`config.mk`:
```
export PLATFORM = ihp-sg13g2
export DESIGN_NAME = timer_unit
export DESIGN_NICKNAME = d
export VERILOG_FILES = /design/src/rtl/timer_unit_pkg.sv /design/src/rtl/timer_unit_prescaler.sv /design/src/rtl/timer_unit.sv
export SDC_FILE = /design/constraint.sdc
export NUM_CORES = 1
export LEC_CHECK = 0
export ABC_AREA = 1
export BUFFER_PORTS_ARGS = -buffer_cell sg13g2_buf_2
export CORE_MARGIN = 18
export CORE_UTILIZATION = 55
export CTS_CLUSTER_SIZE = 6
export DETAILED_ROUTE_END_ITERATION = 12
export PLACE_DENSITY = 0.85
export SLEW_MARGIN = 40
export SYNTH_ARGS = -nofsm -noshare
export SYNTH_HDL_FRONTEND = slang
export SYNTH_SLANG_ARGS = --single-unit
export TNS_END_PERCENT = 10
```
`constraint.sdc`:
```
create_clock -name clk -period 1.5 [get_ports clk]
set_input_delay 0.075 -clock clk [delete_from_list [all_inputs] [get_ports clk]]
set_output_delay 0.075 -clock clk [all_outputs]
set_load 0.02 [all_outputs]
```
`src/rtl/timer_unit_pkg.sv`:
```
// Shared definitions for the memory-mapped countdown timer.
// Register offsets, register-select codes, CTRL bit positions, mode codes,
// FSM state encoding and a small mode-decode helper.
package timer_unit_pkg;

    // CPU byte addresses of the three timer registers
    localparam logic [31:0] ADDR_CTRL   = 32'h0000_7F00;
    localparam logic [31:0] ADDR_PRESET = 32'h0000_7F04;
    localparam logic [31:0] ADDR_COUNT  = 32'h0000_7F08;

    // Register select as seen on addr (CPU address bits [3:2])
    localparam logic [1:0] SEL_CTRL   = 2'b00;
    localparam logic [1:0] SEL_PRESET = 2'b01;
    localparam logic [1:0] SEL_COUNT  = 2'b10;

    // CTRL bit positions
    localparam int unsigned CTRL_EN      = 0;
    localparam int unsigned CTRL_MODE_LO = 1;
    localparam int unsigned CTRL_MODE_HI = 2;
    localparam int unsigned CTRL_IM      = 3;

    // MODE codes; 1x decodes as one-shot
    localparam logic [1:0] MODE_ONESHOT    = 2'b00;
    localparam logic [1:0] MODE_AUTORELOAD = 2'b01;

    // FSM encoding
    typedef logic [1:0] state_t;
    localparam state_t ST_IDLE = 2'd0;
    localparam state_t ST_LOAD = 2'd1;
    localparam state_t ST_CNT  = 2'd2;
    localparam state_t ST_INT  = 2'd3;

    function automatic logic isAutoReload(input logic [1:0] mode);
        return mode == MODE_AUTORELOAD;
    endfunction

endpackage

```
`src/rtl/timer_unit_prescaler.sv`:
```
// Tick generator for the timer: one-cycle tick every DIV clocks.
// Ports:
//   clk   - system clock
//   reset - synchronous active-high reset
//   clear - restart the divide sequence at 0 (asserted while the timer loads)
//   tick  - high for one cycle every DIV clocks
module timer_prescaler #(
    parameter int unsigned DIV = 4
) (
    input  logic clk,
    input  logic reset,
    input  logic clear,
    output logic tick
);

    localparam int unsigned CW = (DIV > 1) ? $clog2(DIV) : 1;
    localparam logic [CW-1:0] LAST = CW'(DIV - 1);

    logic [CW-1:0] divCount;

    assign tick = (divCount == LAST);

    always_ff @(posedge clk) begin
        if (reset || clear || tick) begin
            divCount <= '0;
        end else begin
            divCount <= divCount + CW'(1);
        end
    end

endmodule

```
`src/rtl/timer_unit.sv`:
```
// Memory-mapped countdown timer with one-shot / auto-reload modes and a
// maskable interrupt.
// Ports:
//   clk   - system clock
//   reset - synchronous active-high reset
//   we    - register write strobe
//   addr  - register select: 00 CTRL, 01 PRESET, 10 COUNT (read-only), 11 reserved
//   wd    - write data
//   rd    - read data, combinational from addr
//   irq   - interrupt request (pending & IM)
// Build option: define TIMER_PRESCALE_EN to count on prescaled ticks
// (every PRESCALE_DIV clocks) instead of every clock.
module timer_unit
    import timer_unit_pkg::*;
#(
    parameter int unsigned WIDTH        = 32,
    parameter int unsigned PRESCALE_DIV = 4
) (
    input  logic             clk,
    input  logic             reset,
    input  logic             we,
    input  logic [1:0]       addr,
    input  logic [WIDTH-1:0] wd,
    output logic [WIDTH-1:0] rd,
    output logic             irq
);

    logic [3:0]       ctrl;
    logic [WIDTH-1:0] preset;
    logic [WIDTH-1:0] count;
    state_t           state;
    logic             pending;
    logic             tick;
    logic             en;
    logic             autoReload;

    if (PRESCALE_DIV < 2) begin : gDivCheck
        $error("PRESCALE_DIV must be >= 2");
    end

`ifdef TIMER_PRESCALE_EN
    timer_prescaler #(
        .DIV(PRESCALE_DIV)
    ) uPrescaler (
        .clk  (clk),
        .reset(reset),
        .clear(state == ST_LOAD),
        .tick (tick)
    );
`else
    assign tick = 1'b1;
`endif

    assign en         = ctrl[CTRL_EN];
    assign autoReload = isAutoReload(ctrl[CTRL_MODE_HI:CTRL_MODE_LO]);
    assign irq        = pending & ctrl[CTRL_IM];

    always_ff @(posedge clk) begin
        if (reset) begin
            ctrl    <= '0;
            preset  <= '0;
            count   <= '0;
            state   <= ST_IDLE;
            pending <= 1'b0;
        end else begin
            case (state)
                ST_IDLE: begin
                    if (en) begin
                        state <= ST_LOAD;
                    end
                end
                ST_LOAD: begin
                    count <= preset;
                    state <= ST_CNT;
                end
                ST_CNT: begin
                    if (!en) begin
                        state <= ST_IDLE;
                    end else if (tick) begin
                        if (count > WIDTH'(1)) begin
                            count <= count - WIDTH'(1);
                        end else begin
                            count   <= '0;
                            state   <= ST_INT;
                            pending <= 1'b1;
                        end
                    end
                end
                ST_INT: begin
                    if (autoReload) begin
                        pending <= 1'b0;
                        state   <= ST_LOAD;
                    end else begin
                        ctrl[CTRL_EN] <= 1'b0;
                        state         <= ST_IDLE;
                    end
                end
                default: state <= ST_IDLE;
            endcase

            // CPU writes are placed last so they override the hardware EN
            // clear and the pending set/clear in the same cycle.
            if (we) begin
                case (addr)
                    SEL_CTRL: begin
                        ctrl    <= wd[3:0];
                        pending <= 1'b0;
                    end
                    SEL_PRESET: preset <= wd;
                    default: ;
                endcase
            end
        end
    end

    always_comb begin
        rd = '0;
        case (addr)
            SEL_CTRL:   rd[3:0] = ctrl;
            SEL_PRESET: rd      = preset;
            SEL_COUNT:  rd      = count;
            default:    rd      = '0;
        endcase
    end

endmodule

```
==> results of run 1 <==
[synth_stat cells (all sizes together), types with 2 or more instances]
cell type / number / share of area [%]
o21ai: 143 / 17
nand2: 87 / 8.3
inv: 82 / 5.9
a21oi: 77 / 9.2
dfrbpq: 71 / 46
buf: 33 / 3.6
nor2: 29 / 3.0
nand3: 23 / 2.7
nor3: 7 / 1.0
xnor2: 7 / 1.3
nand2b: 5 / 0.60
and2: 3 / 0.36
nor2b: 2 / 0.24
[cells by family after synthesis]
logic type	share of synthesized area, %
AO/OA/AOI/OAI	26.4
other	0.0953
AND/OR/NAND/NOR	16.8
XOR/XNOR	1.52
flip-flops	45.7
buffers and inverters	9.46
[layer usage]
layer	track usage (%)	routed length, µm
Metal3	14.5	7030
Metal2	28.5	9650
Metal4	0.117	987
Metal5	0	14
[stage by stage]
step | setup TNS [ps] | utilization, % | setup slack (ps) | power (mW) | instance area [µm²]
2_1_floorplan | 0 | - | 240 | 3.33 | 8120
3_3_place_gp | 0 | 67.3 | 151 | 3.49 | 8930
3_5_place_dp | 0 | 67.3 | 106 | 3.52 | 8930
4_1_cts | 0 | 74.8 | 80.7 | 4.93 | 9930
5_1_grt | -14.3 | 75.2 | -14.3 | 5.15 | 9980
6_report | 0 | 75.2 | 92.3 | 4.97 | 9980
[placed cells by master (no fill, tap or decap), types with 6 or more instances in the layout]
cell and instances:
o21ai_1 143, inv_1 91, nand2_1 85, buf_2 78, a21oi_1 76, dfrbpq_1 71, tiehi 71, buf_1 52
dlygate4sd3_1 34, nor2_1 23, nand3_1 23, buf_8 17, xnor2_1 7, nor2_2 6
[final cells by class]
type | count | area, µm²
multi-input combinational | 388 | 3420
sequential | 71 | 3480
inverter | 82 | 446
clock inverter | 9 | 49.0
tie | 71 | 515
fill | 609 | 3300
clock buffer | 17 | 392
timing repair buffer | 166 | 1680
[worst min-delay path: stages]
cell	delay (ps)
buf_2	60
nor2_1	90
nand2_1	60
a21oi_1	80
[power breakdown]
group          total (mW)  switching, mW  internal [mW]
registers            2.77         0.0683           2.70
logic               0.841          0.502          0.338
clock network        1.36          0.538          0.821
[registers in the layout (all words and copies together) (netlist names)]
name	count
state	2
ctrl	4
preset	32
pending	1
count	32
[worst paths after layout]
path,from,to,slack (ps),depth (start not counted)
setup / recovery,count[17]$_SDFFE_PP0P_,count[29]$_SDFFE_PP0P_,90,10
hold / removal,addr[1],ctrl[2]$_SDFFE_PP0P_,60,4
setup reg to reg,count[17]$_SDFFE_PP0P_,count[29]$_SDFFE_PP0P_,90,10
hold reg to reg,ctrl[1]$_SDFFE_PP0P_,ctrl[1]$_SDFFE_PP0P_,310,2
[what timing repair did]
item / CTS / global route
endpoints found under the setup margin: 0 / 26
hold buffers: 34 / 0
resized for setup: 0 / 6
hold endpoints to repair: 37 / 0
setup buffers: 0 / 5
==> results by group, run 1 <==
CTS
  • CTS Buffer Depth: 2
  • CTS tree: built
  • Clock root buffer: buf_4
  • Clock sink count: 71
  • Clock latency on the worst-skew pair: 330 ps
  • Num CTS Buffers: 17
  • Clk pin slew, worst setup/hold paths: 30 ps
  • Max H-tree Level: 4

Global routing
  • First-pass GRT wire length: 28.3 mm
  • Number of global-route vias before repair: 4596
  • GRT Total Usage: 10.3%
  • Initial antenna violation count: 0
  • Pin count of the biggest net entering global routing: 17
  • Remaining Overflow, GRT: 0

Placed design
  • Placer Congestion: 0.490
  • Placed insts: 739
  • IO Port Bufs: 69
  • Post-DP HPWL: 13.0 mm

Timing
  • Clk_skew: 5.21 ps
  • Max-slew violation count: 0
  • Final Cycle Share: 93.8%
  • Least-Margin Pin Slew: 250 ps
  • Final Setup Violations: 0
  • Max-slew headroom: 90.0%
  • Max-fanout violation count: 1
  • Tmin final: 1410 ps
  • Fmax: 710 MHz
  • Worst Hold Slack: 57.4 ps
  • Final Hold Viols: 0

Setup path
  • Ordered list of cells on the worst path: nor2_1, nand3_1, buf_1, nor3_2, buf_1, nand3_1, nand2_1, nand2_1, nand2_1, a21oi_1
  • Crit path largest cell delay: 230 ps
  • CP Capture Type: flip-flop
  • Critical Path RT: 1710 ps
  • Worst path arrival time: 1620 ps
  • Crit Path Category: flip-flop to flip-flop
  • CP Launch Type: flip-flop
  • CP top delay family: simple AND/OR/NAND/NOR gates
  • Buffer and inverter count on the worst path: 2
  • Crit Path Max Fanout: 6
  • CP most frequent cell: nand2_1
  • Worst-path cell with the longest stage delay: dfrbpq_1

Synthesis
  • Synth Warn #: 1
  • Mapped Area: 7620 µm²
  • Top FF cell, synth: dfrbpq_1
  • Syn Inst Count: 575
  • Mean Syn Cell Area: 13.2 µm²
  • Netlist cell types: 26
  • FF+latch count, synth: 71
  • Sequential cell area fraction in the yosys report: 45.7%

Die
  • DIE AREA: 23600 µm²
  • I/O pins: 70
  • Core Region: 13300 µm²
  • Die width: 154 µm
  • Rows: 30
  • Taps Inserted: 0
  • Initial core utilization: 57.3%
  • Die height: 154 µm

Outcome
  • Status: complete, but fails checks
  • Failing checks: fanout limit

Worst hold path
  • Hold Path Class: input pin to flip-flop

Pwr
  • Power density over cell area: 498 nW/µm²
  • IR drop worst, VDD: 6.21 mV
  • LEAKAGE: 271 nW

Detailed routing
  • Post-Route WL: 17.7 mm
  • Antenna violation net count after detailed routing: 0
  • Drt drc: 0
  • Post-DR wirelength/cell: 22.0 µm
  • Initial DRC count: 490
  • Vias/cell: 5.70
  • 1st-pass router iterations: 4
  • Via count: 4584

Layout
  • Final cell count without fillers: 804
  • Nets@finish: 834
  • Syn-to-layout area delta: 31.0%
  • Fraction of layout cells with a size suffix above 1: 13.6%
  • Antenna diodes: 0

Job
  • Max-cap viol count: 0
No activity file was read; power rests on OpenSTA's default activity.
==> run 2, diff against run 1 <==
Settings changed: BUFFER_PORTS_ARGS -buffer_cell sg13g2_buf_2 to -buffer_cell sg13g2_buf_4.
==> run 2 against run 1 <==
- the run still ends with fanout limit unresolved
- design area grew 3.9%
- routed wire length shrank 1.1%
- cell count grew 0.50%
- critical endpoint is now count[30]$_SDFFE_PP0P_
==> results by group, run 2 (synthesized netlist as in run 1, its figures left out) <==
Pwr
  • Power density over cell area: 483 nW/µm² (-3.1%)
  • Reg power frac: 55.3% (-0.5 points)
  • IR drop worst, VDD: 6.61 mV (+6.4%)
  • Clock share of power: 27.1% (-0.2 points)
  • Sw Ratio: 22.0% (-0.29 points)
  • Combinational share of power: 17.5% (+0.6 points)
  • LEAKAGE: 260 nW (-4.2%)
  • Cell internal pwr: 3.91 mW (+1.1%)
  • Psw: 1.10 mW (-0.61%)

Layout
  • Leading cell types in the layout, fill and taps excluded: o21ai_1, inv_1, nand2_1
  • Largest registers: count x32, preset x32, ctrl x4
  • Antenna diodes: 0 (unchanged)
  • Number of fill cells: 572 (-6.1%)
  • Most common cell after layout, fill and taps aside: o21ai_1
  • Register Area: 3480 µm² (unchanged)
  • Syn-to-layout area delta: 36.2%
  • Nets@finish: 838 (+0.48%)
  • Fin util: 78.1% (+3.0 points)
  • Finished Cell Area: 10400 µm² (+3.9%)
  • Multi-input gate area: 3420 µm² (unchanged)
  • Fraction of layout cells with a size suffix above 1: 12.7% (-0.81 points)

Timing
  • Fmax: 716 MHz (+0.85%)
  • Worst Hold Slack: 50.3 ps (-7.11 ps)
  • Final Cycle Share: 93.1% (-0.79 points)
  • Max-slew headroom: 90.7% (+0.62 points)
  • Tmin final: 1400 ps (-11.8 ps)
  • Post-Route Setup TNS: 0 ps (unchanged)
  • Final Setup Violations: 0 (unchanged)
  • Clk_skew: 12.3 ps (+7.11 ps)
  • Least-Margin Pin Slew: 234 ps (-15.5 ps)
  • Max-fanout violation count: 1 (unchanged)
  • Final Hold Viols: 0 (unchanged)
  • Max-slew violation count: 0 (unchanged)

Die
  • Die height: 154 µm (unchanged)
  • I/O pins: 70 (unchanged)
  • Core Region: 13300 µm² (unchanged)
  • Rows: 30 (unchanged)
  • Die width: 154 µm (unchanged)
  • Taps Inserted: 0 (unchanged)
  • Initial core utilization: 57.3% (unchanged)
  • DIE AREA: 23600 µm² (unchanged)

Setup path
  • R2r endpoint: count[30]$_SDFFE_PP0P_
  • CP top delay family: simple AND/OR/NAND/NOR gates
  • Crit Path Category: flip-flop to flip-flop
  • R2R setup slack: 100 ps (about the same)
  • Worst R2R Path Depth: 11 (+1)
  • Worst path arrival time: 1620 ps (about the same)
  • Crit path largest cell delay: 220 ps (about the same)
  • Buffer and inverter count on the worst path: 2 (unchanged)
  • CP Launch Type: flip-flop
  • CP Capture Type: flip-flop
  • Worst-path cell with the longest stage delay: dfrbpq_1
  • Ordered list of cells on the worst path: nor2_2, nand2_2, nor2_2, nand3_1, buf_1, nor3_2, buf_8, nand3_1, nand2_1, nand3_1, a21oi_2
  • Crit Path Max Fanout: 8 (+2)
  • CP most frequent cell: nand3_1
  • Critical Path RT: 1720 ps (about the same)
  • Launch point of the worst reg-to-reg path: count[1]$_SDFFE_PP0P_

Worst hold path
  • Worst hold start: addr[1]
  • Hold Crit Depth: 4 (unchanged)
  • Worst hold path endpoint: ctrl[2]$_SDFFE_PP0P_
  • Hold Path Class: input pin to flip-flop

Placed design
  • Placed cell area: 9340 µm² (+4.5%)
  • IO Port Bufs: 69 (unchanged)
  • Placer Congestion: 0.493 (+0.63%)
  • Post-DP HPWL: 13.0 mm (-0.49%)

Global routing
  • Initial antenna violation count: 0 (unchanged)
  • Number of global-route vias before repair: 4563 (-0.72%)
  • Pin count of the biggest net entering global routing: 17 (unchanged)
  • Remaining Overflow, GRT: 0 (unchanged)
  • First-pass GRT wire length: 28.2 mm (-0.33%)
  • GRT Total Usage: 10.4% (+0.059 points)

Detailed routing
  • Post-Route WL: 17.5 mm (-1.1%)
  • Initial DRC count: 412 (-16%)
  • Metal3 Routed Length: 7.29 mm (+3.7%)
  • Drt drc: 0 (unchanged)
  • Metal4 WL: 1.03 mm (+4.4%)
  • Via count: 4585 (+0.022%)
  • Antenna violation net count after detailed routing: 0 (unchanged)
  • Vias/cell: 5.67 (-0.47%)
  • 1st-pass router iterations: 7 (+3)
  • Post-DR wirelength/cell: 21.7 µm (-1.6%)
  • WL Metal2: 9.15 mm (-5.2%)

Outcome
  • Status: complete, but fails checks
  • Failing checks: fanout limit

CTS
  • Num CTS Buffers: 17 (unchanged)
  • Max H-tree Level: 4 (unchanged)
  • CTS Buffer Depth: 2 (unchanged)
  • Clock sink count: 71 (unchanged)
  • Clock latency on the worst-skew pair: 340 ps (about the same)
  • CTS tree: built
  • Clk pin slew, worst setup/hold paths: 40 ps (about the same)
  • Clock root buffer: buf_4

Job
  • Max-cap viol count: 0 (unchanged)
==> run 2: cell count changes in the layout (fill, tap and decap cells not counted), sizes merged <==
cell and delta:
buf +4
==> run 2: area by class of cell <==
cell class | count | share of cell area [%]
Multi-Input combinational cell | 388 | 33.0
Clock buffer | 17 | 3.78
Timing Repair Buffer | 170 | 20.0
Clock inverter | 9 | 0.472
Sequential cell | 71 | 33.5
Inverter | 82 | 4.30
Tie cell | 71 | 4.97
==> run 2: per-layer routing <==
metal / vias up / share of wire [%] / GRT usage [%]
Metal5: - / 0.10 / 0
Metal4: 4 / 5.9 / 0.506
Metal3: 195 / 42 / 15.6
Metal2: 2042 / 52 / 27.0
Metal1: 2344 / - / -
==> run 2: power by group through the flow <==
stage | registers (mW) | clock network [mW] | logic (mW)
3_3_place_gp | 2.79 | 0 | 0.739
3_5_place_dp | 2.79 | 0 | 0.761
5_1_grt | 2.78 | 1.46 | 0.973
6_report | 2.77 | 1.36 | 0.878
4_1_cts | 2.77 | 1.37 | 0.823
2_1_floorplan | 2.77 | 0 | 0.551
==> run 2: worst register-to-register path, stage delays in order, from the launching register on <==
cell and delay [ps]:
dfrbpq_1 220, nor2_2 110, nand2_2 90, nor2_2 80
nand3_1 130, buf_1 100, nor3_2 110, buf_8 110
nand3_1 110, nand2_1 60, nand3_1 100, a21oi_2 80
==> run 2: what timing repair did <==
item,CTS,global route
setup endpoints to repair,0,30
gates resized for setup,0,3
hold endpoints to repair,37,0
hold buffers,34,0
setup buffers,0,2
==> run 2: through the flow <==
| step | total power [mW] | cells | worst slack [ps] |
|---|---|---|---|
| floorplan | 3.33 | 645 | 240 |
| global placement | 3.53 | 746 | 121 |
| detailed placement | 3.56 | 746 | 100 |
| CTS | 4.97 | 806 | 103 |
| global route | 5.22 | 808 | -0.749 |
| finish | 5.01 | 808 | 104 |
==> run 2: how the worst max path moves through the flow <==
stage                      startpoint                endpoint  slack (ps)  cells past startpoint
2_1_floorplan   count[0]$_SDFFE_PP0P_  count[30]$_SDFFE_PP0P_         240                     11
3_3_place_gp   count[12]$_SDFFE_PP0P_  count[30]$_SDFFE_PP0P_         120                      8
3_5_place_dp    count[9]$_SDFFE_PP0P_  count[30]$_SDFFE_PP0P_         100                      9
4_1_cts         count[9]$_SDFFE_PP0P_  count[28]$_SDFFE_PP0P_         100                     11
5_1_grt         count[9]$_SDFFE_PP0P_  count[18]$_SDFFE_PP0P_        -0.7                     10
6_report        count[1]$_SDFFE_PP0P_  count[30]$_SDFFE_PP0P_         100                     11
